--- src/rtl/dmem_arbiter.sv ---
// dmem_arbiter: arbitrates two requesters (p0 = CPU, p1 = loader/debug) onto one data-memory port.
// Define ROUND_ROBIN_EN for round-robin ties with a BURST_MAX beat limit; default build is fixed p0 priority.
module dmem_arbiter #(
    parameter int n         = 32,
    parameter int BURST_MAX = 4
) (
    input  logic         clk,
    input  logic         reset,
    input  logic         p0_req,
    input  logic         p1_req,
    input  logic         p0_we,
    input  logic         p1_we,
    input  logic [n-1:0] p0_addr,
    input  logic [n-1:0] p1_addr,
    input  logic [n-1:0] p0_wdata,
    input  logic [n-1:0] p1_wdata,
    output logic         p0_gnt,
    output logic         p1_gnt,
    output logic [n-1:0] p0_rdata,
    output logic [n-1:0] p1_rdata,
    output logic         p0_rvalid,
    output logic         p1_rvalid,
    output logic         mem_we,
    output logic [n-1:0] mem_addr,
    output logic [n-1:0] mem_wdata,
    input  logic [n-1:0] mem_rdata
);
    localparam int CW = $clog2(BURST_MAX) + 1;
    localparam logic [CW-1:0] BMAX = CW'(BURST_MAX);

    typedef enum logic [1:0] {IDLE, OWN0, OWN1} state_t;

    state_t        state, state_next, other;
    logic [CW-1:0] cnt, cnt_next, cnt_inc;
    logic          last, last_next;
    logic          own_req, other_req;

    assign p0_gnt    = (state == OWN0) & p0_req;
    assign p1_gnt    = (state == OWN1) & p1_req;
    assign mem_we    = p0_gnt ? p0_we : p1_gnt ? p1_we : 1'b0;
    assign mem_addr  = p0_gnt ? p0_addr : p1_gnt ? p1_addr : '0;
    assign mem_wdata = p0_gnt ? p0_wdata : p1_gnt ? p1_wdata : '0;
    assign other     = (state == OWN0) ? OWN1 : OWN0;
    assign own_req   = (state == OWN0) ? p0_req : p1_req;
    assign other_req = (state == OWN0) ? p1_req : p0_req;
    assign cnt_inc   = (cnt == BMAX) ? cnt : cnt + 1'b1;

    // Next owner, beat count and last-served selection
    always_comb begin
        state_next = state;
        cnt_next   = (p0_gnt | p1_gnt) ? cnt_inc : cnt;
        last_next  = last;
        unique case (state)
            IDLE: begin
                if (p0_req && p1_req) begin
`ifdef ROUND_ROBIN_EN
                    state_next = last ? OWN0 : OWN1;
`else
                    state_next = OWN0;
`endif
                end else if (p0_req) begin
                    state_next = OWN0;
                end else if (p1_req) begin
                    state_next = OWN1;
                end
            end
            default: begin
                if (!own_req) begin
                    state_next = other_req ? other : IDLE;
`ifdef ROUND_ROBIN_EN
                end else if (cnt_inc == BMAX) begin
                    if (other_req)
                        state_next = other;
                    else
                        cnt_next = '0;
`else
                end else if (state == OWN1 && p0_req) begin
                    state_next = OWN0;
`endif
                end
            end
        endcase
        if (state_next != state)
            cnt_next = '0;
        if (state_next == OWN0 && state != OWN0)
            last_next = 1'b0;
        if (state_next == OWN1 && state != OWN1)
            last_next = 1'b1;
    end

    // Arbitration state register
    always_ff @(posedge clk or negedge reset) begin
        if (!reset) begin
            state <= IDLE;
            cnt   <= '0;
            last  <= 1'b1;
        end else begin
            state <= state_next;
            cnt   <= cnt_next;
            last  <= last_next;
        end
    end

    // Capture read data at the end of a granted read beat and pulse rvalid
    always_ff @(posedge clk or negedge reset) begin
        if (!reset) begin
            p0_rvalid <= 1'b0;
            p1_rvalid <= 1'b0;
            p0_rdata  <= '0;
            p1_rdata  <= '0;
        end else begin
            p0_rvalid <= p0_gnt & ~p0_we;
            p1_rvalid <= p1_gnt & ~p1_we;
            if (p0_gnt & ~p0_we)
                p0_rdata <= mem_rdata;
            if (p1_gnt & ~p1_we)
                p1_rdata <= mem_rdata;
        end
    end
endmodule

--- config.mk ---
export PLATFORM = asap7
export DESIGN_NAME = dmem_arbiter
export DESIGN_NICKNAME = d
export VERILOG_FILES = /design/src/rtl/dmem_arbiter.sv
export SDC_FILE = /design/constraint.sdc
export NUM_CORES = 1
export LEC_CHECK = 0
export BUFFER_PORTS_ARGS = -buffer_cell BUFx2_ASAP7_75t_R
export CAP_MARGIN = 20
export CORE_MARGIN = 1.5
export CORE_UTILIZATION = 39
export CORNER = BC
export CTS_BUF_LIST = BUFx8_ASAP7_75t_R
export DETAILED_ROUTE_END_ITERATION = 6
export PLACE_DENSITY_LB_ADDON = 0.25
export SETUP_SLACK_MARGIN = 50.0
export SLEW_MARGIN = 20
export SYNTH_ARGS = -nofsm -noshare
export SYNTH_HDL_FRONTEND = slang
export SYNTH_SLANG_ARGS = --single-unit
export TNS_END_PERCENT = 30
--- constraint.sdc ---
# times in ps, capacitances in fF
create_clock -name clk -period 175 [get_ports clk]
set_input_delay 8.75 -clock clk [delete_from_list [all_inputs] [get_ports clk]]
set_output_delay 8.75 -clock clk [all_outputs]
set_load 2 [all_outputs]
==> impl_metrics.json, run 1 <==
{
  "outcome": "complete, but fails checks",
  "failed_checks": "negative setup slack",
  "fmax_mhz": 5200,
  "total_power_mw": 2.02,
  "worstPathCellList": "BUFx3, BUFx12f, BUFx6f, AO32x1, BUFx3",
  "cts_made_buffers": 9,
  "synthToLayoutAreaGrowth_pct": 58.9,
  "drive_above_1_share_pct": 57.9,
  "num_vias": 6690,
  "htreeDepth": 3,
  "stdcell_count": 959,
  "avgSynthCellArea_sq_um": 0.132,
  "rsz0062_at_grt": "yes",
  "synth_area_leader_cell": "DFFASRHQNx1",
  "wire_per_inst_um": 2.45,
  "cts_sinks": 68,
  "p_leak_nw": 54.6,
  "top_usage_layer": "M3",
  "hold_path_class": "primary input to flip-flop",
  "path_clk_slew_ps": 13,
  "finalHoldViolCount": 0,
  "fin_crit_sh_pct": 110,
  "slew-limit-headroom_pct": 71.8,
  "multiInputGateArea_sq_um": 27.9,
  "grt_use_m2_pct": 20.7,
  "die_h_um": 15.5,
  "cpMostUsedCell": "BUFx3",
  "min_period_ps": 192,
  "synth_seq_cells": 68,
  "diodes": 0,
  "place_congestion": 0.615,
  "m3_usage_pct": 21.2,
  "initial_core_util_pct": 40.3,
  "core_sq_um": 151,
  "synth_top_flop_cell": "DFFASRHQNx1",
  "grt_overflow": 0,
  "drc": 0,
  "wl_mm": 2.35,
  "tightest_slew_ps": 90.3,
  "port_buffers": 298,
  "power.density_nw_per_um2": 20900,
  "seq_area_frac_synth_pct": 42.4,
  "grt_pass1_vias": 6281,
  "hpwl_mm": 1.69,
  "hp-start": "mem_rdata[0]",
  "dp.cells": 885,
  "die_area_sq_um": 240,
  "grt_util_m4_pct": 8.55,
  "ios": 299,
  "drtIter0Drc": 234,
  "layout_setup_ws_ps": -17.5,
  "clockBufferDepth": 2,
  "dieWidth_um": 15.5,
  "insertion_delay_ps": 40,
  "cap_violations": 0,
  "vdd_ir_drop_max_v": 0.00547,
  "clock_skew_ps": 2.04,
  "slowest_delay_ps": 49,
  "crit_start": "state[1]$_DFFE_PN0P_",
  "netlist_top_cells_area": "DFFASRHQNx1 (42%), AO32x1 (12%), AND2x2 (9.5%)",
  "rows": 45,
  "grt_usage_pct": 11.3,
  "cts_tree": "built",
  "cp-end-kind": "output port",
  "path_max_fanout": 8,
  "fillers": 776,
  "syn_inst": 462,
  "slew_violations": 0,
  "antenna_left": 0,
  "critPathKind": "flip-flop to output port",
  "cp_slowest_cell": "DFFASRHQNx1",
  "viasPerCell": 6.98,
  "yosysWarnings": 1,
  "grt_pass1_wl_mm": 3.48,
  "final_nets": 1031,
  "firstDrtPassIters": 4,
  "reg2reg_from": "state[1]$_DFFE_PN0P_",
  "synth_top_cell_area_share_pct": 42.4,
  "start_kind": "flip-flop",
  "arrival_ps": 184,
  "synthArstFlopShare_pct": 100,
  "root_buffer": "BUFx8",
  "synth_area_sq_um": 60.8,
  "finalSetupViolations": 100,
  "crit_required_ps": 166,
  "seq_area_sq_um": 25.8,
  "grt_max_degree": 49,
  "ys_types": 21,
  "final.setup.tns_ps": -1354
}
[where the power goes]
part	total (mW)	leakage, nW	switching [mW]	internal [mW]
logic	0.854	45.2	0.410	0.444
clock network	0.490	1.73	0.237	0.252
registers	0.680	7.66	0.0370	0.643
[Yosys cell counts (2+ instances only)]
library cell,number
AO21x1,36
BUFx4f,3
AO32x1,65
AO21x2,29
AND2x4,2
AND2x2,66
AND3x1,31
AND5x1,32
INVx2,2
OA21x2,3
BUFx3,13
INVx1,69
BUFx2,29
BUFx6f,8
DFFASRHQNx1,68
[per-stage QoR]
| step | utilization [%] | setup slack [ps] | hold slack, ps | instance area [sq um] |
|---|---|---|---|---|
| floorplan | - | 30.3 | -8.15 | 63.8 |
| global placement | 56.8 | 8.01 | 24.6 | 85.7 |
| detailed placement | 56.8 | 5.72 | 24.3 | 85.7 |
| CTS | 63.3 | -16.5 | 0.752 | 95.5 |
| global route | 64.0 | -22.0 | 0.587 | 96.6 |
| finish | 64.0 | -17.5 | 0.809 | 96.6 |
[logic make-up (layout without fill, tap and decap cells)]
| logic type | after synthesis | count (layout) | synth area share, % |
|---|---|---|---|
| buf+inv | 125 | 462 | 13.1 |
| compound gates | 133 | 133 | 23.0 |
| flops | 68 | 68 | 42.4 |
| other cells | 1 | 68 | 0.0719 |
| simple gates | 135 | 138 | 21.4 |
[cells in the final DEF, fill, tap and decap left out, types with 3 or more instances in the layout]
master and n:
AND2x2 66, AND2x4 3, AND3x1 31, AND5x1 30
AO21x1 36, AO21x2 29, AO32x1 65, BUFx12f 11
BUFx2 269, BUFx3 74, BUFx6f 20, BUFx8 9
DFFASRHQNx1 68, INVx1 68, INVx3 5, OA21x2 3
TIEHIx1 68
[path summary, 6_finish.rpt]
check	to	slack, ps	cells past startpoint
max	mem_wdata[29]	-17	5
min	p1_rdata[0]$_DFFE_PN0P_	0.8	4
max reg2reg	p1_rdata[21]$_DFFE_PN0P_	-15	7
min reg2reg	p1_rdata[18]$_DFFE_PN0P_	48	2
max in group asynchronous	p0_rdata[11]$_DFFE_PN0P_	140	4
min in group asynchronous	p0_rvalid$_DFF_PN0_	1	4
[registers in the layout, indices dropped and copies added, names as in the netlist]
register   flops
p1_rvalid      1
state          2
p1_rdata      32
p0_rvalid      1
p0_rdata      32
[layout make-up]
cell class | instances | share of cell area (%)
inverters | 72 | 3.37
well taps | 90 | 2.72
tie cells | 68 | 3.08
repair buffers | 375 | 33.1
clock inverters | 6 | 0.513
flip-flops and latches | 68 | 26.7
clock buffers | 9 | 1.63
multi-input cells | 271 | 28.9
[routing by layer]
layer  share of wire [%]  wire [um]  vias to the layer above
M7                     0          0                        -
M6                     0          0                        0
M5                   7.3        171                        0
M4                    19        435                      160
M3                    45       1060                      670
M2                    29        685                     3465
M1                     -          -                     2395
[worst max-delay path, delay by kind of cell (launching register included)]
kind | cells | cell delay, ps
buffers and inverters | 4 | 69
DFF | 1 | 49
AOI/OAI and AO/OA | 1 | 21
[timing repair]
item / 4_1_cts / 5_1_grt
hold buffers: 38 / 0
endpoints found under the setup margin: 135 / 135
setup buffers: 8 / 1
cloned: 10 / 2
pin swaps: 16 / 8
endpoints found under the hold margin: 134 / 0
gates resized for setup: 109 / 19
Power figures use the tool's default switching activity.
==> run 2: changes to the inputs <==
--- a/config.mk
+++ b/config.mk
@@ -5,14 +5,14 @@
 export SDC_FILE = /design/constraint.sdc
 export NUM_CORES = 1
 export LEC_CHECK = 0
-export BUFFER_PORTS_ARGS = -buffer_cell BUFx2_ASAP7_75t_R
 export CAP_MARGIN = 20
 export CORE_MARGIN = 1.5
 export CORE_UTILIZATION = 39
 export CORNER = BC
 export CTS_BUF_LIST = BUFx8_ASAP7_75t_R
 export DETAILED_ROUTE_END_ITERATION = 6
-export PLACE_DENSITY_LB_ADDON = 0.25
+export DONT_BUFFER_PORTS = 1
+export PLACE_DENSITY_LB_ADDON = 0.08
 export SETUP_SLACK_MARGIN = 50.0
 export SLEW_MARGIN = 20
 export SYNTH_ARGS = -nofsm -noshare
==> constraint.sdc (replaced) <==
# times in ps, capacitances in fF
create_clock -name clk -period 175 [get_ports clk]
set_input_delay 35 -clock clk [delete_from_list [all_inputs] [get_ports clk]]
set_output_delay 35 -clock clk [all_outputs]
set_load 2 [all_outputs]
==> run 2 against run 1 <==
The flow still finishes with violations (negative setup slack). Final cell count shrank 36%. Clock power barely moved. Count of clock-buffer cells in the layout is 1 higher. Design area decreased by 29%. Clock skew is essentially flat. Combinational power decreased by 38%. Critical endpoint is now mem_wdata[19]. Total power shrank 14%. Sequential power increased by 4.3%. Largest power group is now sequential cells.
==> impl_metrics.json, run 2 (synthesis results as in run 1) <==
{
  "outcome": "complete, but fails checks",
  "failed_checks": "negative setup slack",
  "cp-end-kind": "output port",
  "cp_slowest_cell": "DFFASRHQNx1",
  "hpwl_mm": 1.51,
  "htreeDepth": 3,
  "ios": 299,
  "total_power_mw": 1.74,
  "wl_mm": 2.01,
  "wire_per_inst_um": 3.30,
  "cap_violations": 0,
  "clockBufferDepth": 2,
  "final_nets": 681,
  "tightest_slew_ps": 240,
  "path_delay_family": "flip-flops",
  "slew-limit-headroom_pct": 25.0,
  "drc": 0,
  "p_leak_nw": 34.6,
  "viasPerCell": 8.32,
  "arrival_ps": 177,
  "crit_required_ps": 140,
  "grt_usage_pct": 9.54,
  "place_congestion": 0.607,
  "min_period_ps": 212,
  "cts_made_buffers": 9,
  "power.net_switching_mw": 0.611,
  "reg2reg_slack_ps": 0.5,
  "rows": 45,
  "path_max_fanout": 33,
  "dieWidth_um": 15.5,
  "slowest_delay_ps": 54,
  "reg2reg_depth": 5,
  "combPwrFrac_pct": 30.7,
  "r2r_end": "p1_rdata[25]$_DFFE_PN0P_",
  "core_sq_um": 151,
  "diodes": 0,
  "drive_above_1_share_pct": 41.8,
  "dp.cells": 584,
  "firstDrtPassIters": 4,
  "pwr-share-seq_pct": 40.8,
  "path_clk_slew_ps": 12,
  "layout_common_cells": "INVx2 (69), DFFASRHQNx1 (68), TIEHIx1 (68)",
  "crit_start": "state[0]$_DFFE_PN0P_",
  "insertion_delay_ps": 40,
  "die_h_um": 15.5,
  "path_buf_inv": 1,
  "antenna_left": 0,
  "finalSetupViolations": 67,
  "grt_max_degree": 69,
  "cts_tree": "built",
  "cts_sinks": 68,
  "grt_pass1_vias": 4424,
  "p_int_mw": 1.12,
  "worstPathCellList": "INVx3, AND2x6, AO32x1",
  "die_area_sq_um": 240,
  "swShare_pct": 35.2,
  "start_kind": "flip-flop",
  "top_regs": "p0_rdata: 32 flops, p1_rdata: 32 flops, state: 2 flops",
  "finalHoldViolCount": 0,
  "vdd_ir_drop_max_v": 0.00536,
  "slew_violations": 0,
  "layout_setup_ws_ps": -36.7,
  "rsz0062_at_grt": "yes",
  "pwr-share-clk_pct": 28.4,
  "critPathKind": "flip-flop to output port",
  "worstHoldPathCells": 2,
  "root_buffer": "BUFx8",
  "initial_core_util_pct": 40.3,
  "drtIter0Drc": 214,
  "stdcell_count": 609,
  "fmax_mhz": 4720,
  "synthToLayoutAreaGrowth_pct": 13.4,
  "power.density_nw_per_um2": 25200,
  "num_vias": 5065,
  "grt_pass1_wl_mm": 2.85,
  "fin_hold_ws_ps": 2.73,
  "fin_crit_sh_pct": 121,
  "clock_skew_ps": 2.00,
  "pre_cts_ws_ps": -1.58,
  "layout_commonest_cell": "INVx2",
  "port_buffers": 0,
  "whs_endpoint": "p1_rdata[6]$_DFFE_PN0P_",
  "reg2reg_from": "state[0]$_DFFE_PN0P_",
  "hp-start": "mem_rdata[6]",
  "grt_overflow": 0,
  "hold_path_class": "primary input to flip-flop"
}
[run 2: power groups by stage]
stage / combinational (mW) / clock (mW) / sequential, mW
6_report: 0.533 / 0.493 / 0.709
4_1_cts: 0.537 / 0.499 / 0.709
3_5_place_dp: 0.496 / 0 / 0.690
3_3_place_gp: 0.494 / 0 / 0.690
2_1_floorplan: 0.458 / 0 / 0.687
5_1_grt: 0.561 / 0.515 / 0.715
[run 2: worst max path at each step]
stage                          endpoint  depth (start not counted)
after global placement    mem_wdata[16]                          3
after global routing             mem_we                          3
after CTS                   mem_addr[9]                          4
after detailed placement  mem_wdata[12]                          3
final                     mem_wdata[19]                          3
after floorplan            mem_addr[23]                          5
[run 2: cell type report]
cell class | instances | area, sq um
clock buffer | 10 | 1.75
multi-input combinational | 269 | 27.4
timing repair buffer | 27 | 3.83
fill | 820 | 82.0
clock inverter | 5 | 0.350
sequential | 68 | 25.8
tap | 90 | 2.62
tie | 68 | 2.97
inverter | 72 | 4.18
[run 2: repair_timing]
action / in CTS / in global routing
gates cloned: 3 / 1
pin swaps: 77 / 26
endpoints found under the hold margin: 72 / 0
hold buffers: 5 / 0
endpoints found under the setup margin: 201 / 201
gates resized for setup: 90 / 3
setup buffers: 1 / 0
[run 2: per-layer routing]
layer / vias up / global-route usage (%) / wire length (um)
M5: 4 / 5.91 / 204
M2: 2612 / 17.4 / 625
M4: 156 / 7.31 / 343
M7: - / 0 / 0
M6: 0 / 0 / 0
M1: 1693 / - / -
M3: 600 / 17.0 / 837
[run 2: stage by stage]
step / TNS (ps) / cell area [sq um] / utilization, %
after CTS: -2307 / 68.7 / 45.5
after global routing: -2618 / 68.9 / 45.7
final: -2345 / 68.9 / 45.7
after global placement: -0.322 / 63.6 / 42.2
after detailed placement: -18.9 / 63.6 / 42.2
after floorplan: 0 / 63.8 / -
==> run 3: changes to the inputs <==
==> constraint.sdc (replaced) <==
# times in ps, capacitances in fF
create_clock -name clk -period 265 [get_ports clk]
set_input_delay 53 -clock clk [delete_from_list [all_inputs] [get_ports clk]]
set_output_delay 53 -clock clk [all_outputs]
set_load 2 [all_outputs]
==> run 3 against run 2 <==
The run now ends clean. Hold slack improved by 9.0 ps. Combinational power is 35% lower. Sequential power fell by 37%. Non-clock buffer count shrank 6. Sequential share of layout area rose by 0.51 points.
==> impl_metrics.json, run 3 (synthesis results as in run 1) <==
{
  "fillers": 778,
  "wl_m2_um": 628,
  "swShare_pct": 32.5,
  "total_power_mw": 1.16,
  "grt_use_m2_pct": 17.8,
  "power.net_switching_mw": 0.375,
  "critPathKind": "flip-flop to output port",
  "cts_tree": "built",
  "dpl_cell_area_sq_um": 62.6,
  "drtIter0Drc": 143,
  "layout_commonest_cell": "INVx1",
  "antenna_left": 0,
  "core_sq_um": 151,
  "top_regs": "p0_rdata: 32 flops, p1_rdata: 32 flops, state: 2 flops",
  "arrival_ps": 173,
  "grt_pass1_wl_mm": 2.88,
  "finalSetupViolations": 0,
  "path_max_fanout": 32,
  "p_leak_nw": 33.8,
  "hp-start": "p1_req",
  "grt_overflow": 0,
  "htreeDepth": 3,
  "fin_util_pct": 45.1,
  "cts_sinks": 68,
  "p_int_mw": 0.781,
  "reg2reg_from": "state[1]$_DFFE_PN0P_",
  "viasPerCell": 8.53,
  "slowest_delay_ps": 42,
  "grt_pass1_vias": 4672,
  "m3_usage_pct": 17.1,
  "crit_start": "state[0]$_DFFE_PN0P_",
  "hold_path_class": "primary input to flip-flop",
  "path_buf_inv": 2,
  "wl_mm": 2.03,
  "final.setup.tns_ps": 0,
  "pwr-share-clk_pct": 31.2,
  "drc": 0,
  "cts_made_buffers": 9,
  "start_kind": "flip-flop",
  "dieWidth_um": 15.5,
  "cap_violations": 0,
  "rows": 45,
  "min_period_ps": 226,
  "clockBufferDepth": 2,
  "slew_violations": 0,
  "power.density_nw_per_um2": 17000,
  "cp-end-kind": "output port",
  "worstHoldPathCells": 1,
  "outcome": "complete, no violations",
  "fin_crit_sh_pct": 85.1,
  "finalHoldViolCount": 0,
  "initial_core_util_pct": 40.3,
  "pre_cts_ws_ps": 51.7,
  "critPathCapture": "mem_addr[31]",
  "firstDrtPassIters": 4,
  "path_clk_slew_ps": 12,
  "final_nets": 676,
  "reg2reg_depth": 4,
  "top_usage_layer": "M2",
  "grt_usage_pct": 9.64,
  "vdd_ir_drop_max_v": 0.00347,
  "place_congestion": 0.578,
  "grt_max_degree": 62,
  "clock_skew_ps": 2.58,
  "root_buffer": "BUFx8",
  "drive_above_1_share_pct": 27.8,
  "path_delay_family": "flip-flops",
  "die_h_um": 15.5,
  "crit_required_ps": 212,
  "slew-limit-headroom_pct": 32.4,
  "dr_wl_m3_um": 830,
  "cp_slowest_cell": "DFFASRHQNx1",
  "tightest_slew_ps": 216,
  "r2r_end": "p0_rdata[13]$_DFFE_PN0P_",
  "fmax_mhz": 4430,
  "grt_util_m4_pct": 7.52,
  "synthToLayoutAreaGrowth_pct": 11.8,
  "layout_common_cells": "INVx1 (70), DFFASRHQNx1 (68), TIEHIx1 (68)",
  "hpwl_mm": 1.44,
  "pwr-share-seq_pct": 38.8,
  "insertion_delay_ps": 40,
  "layout_setup_ws_ps": 39.4,
  "combPwrFrac_pct": 30.0,
  "route.m4.wl_um": 377,
  "ios": 299,
  "wire_per_inst_um": 3.36,
  "rsz0062_at_grt": "yes",
  "port_buffers": 0,
  "num_vias": 5153,
  "die_area_sq_um": 240,
  "stdcell_area_sq_um": 68.0,
  "path_depth": 4,
  "reg2reg_slack_ps": 63,
  "diodes": 0,
  "worstPathCellList": "BUFx6f, INVx3, AND2x4, AO32x1"
}
run 3: changes by cell type in the layout (fill, tap and decap cells not counted), moves of 2 or more:
cell     delta
INVx2      -67
INVx3       -2
BUFx4f      +2
INVx1      +67
BUFx8       +3
BUFx2       -3
AND2x2     -15
BUFx12f     -4
AND2x4     +15
run 3: metrics by stage:
stage	hold WS (ps)	instances
floorplan	36.1	529
global placement	40.8	576
detailed placement	40.6	576
CTS	11.0	603
global route	10.2	604
finish	11.7	604
run 3: layout make-up:
type / instances / area (sq um) / share of cell area (%)
multi-input combinational: 270 / 28.3 / 41.6
timing repair buffer: 21 / 2.71 / 3.99
clock buffer: 13 / 2.27 / 3.34
tap: 90 / 2.62 / 3.86
clock inverter: 2 / 0.102 / 0.150
inverter: 72 / 3.22 / 4.74
tie: 68 / 2.97 / 4.37
sequential: 68 / 25.8 / 37.9
run 3: power groups by stage:
stage | registers, mW | clock network [mW] | logic [mW]
final | 0.448 | 0.361 | 0.347
after global routing | 0.452 | 0.375 | 0.365
after CTS | 0.449 | 0.364 | 0.349
after detailed placement | 0.456 | 0 | 0.322
after global placement | 0.456 | 0 | 0.319
after floorplan | 0.453 | 0 | 0.302
run 3: repair_timing:
| action | CTS | global route |
|---|---|---|
| endpoints found under the setup margin | 67 | 67 |
| cloned | 6 | 1 |
| pin swaps | 37 | 1 |
| setup buffers | 4 | 0 |
| hold buffers | 2 | 0 |
| endpoints found under the hold margin | 61 | 0 |
| gates resized for setup | 42 | 4 |
run 3: layer usage:
metal	part of all wire, %	vias to the layer above
M1	-	1684
M2	31	2644
M3	41	669
M4	19	156
M5	9.6	0
M6	0	0
M7	0	-
run 3: worst min path at each step:
| stage | slack [ps] | end |
|---|---|---|
| after floorplan | 36 | p0_rdata[0]$_DFFE_PN0P_ |
| after global placement | 41 | p1_rdata[30]$_DFFE_PN0P_ |
| after detailed placement | 41 | p1_rdata[29]$_DFFE_PN0P_ |
| after CTS | 11 | state[1]$_DFFE_PN0P_ |
| after global routing | 10 | state[1]$_DFFE_PN0P_ |
| final | 12 | state[1]$_DFFE_PN0P_ |
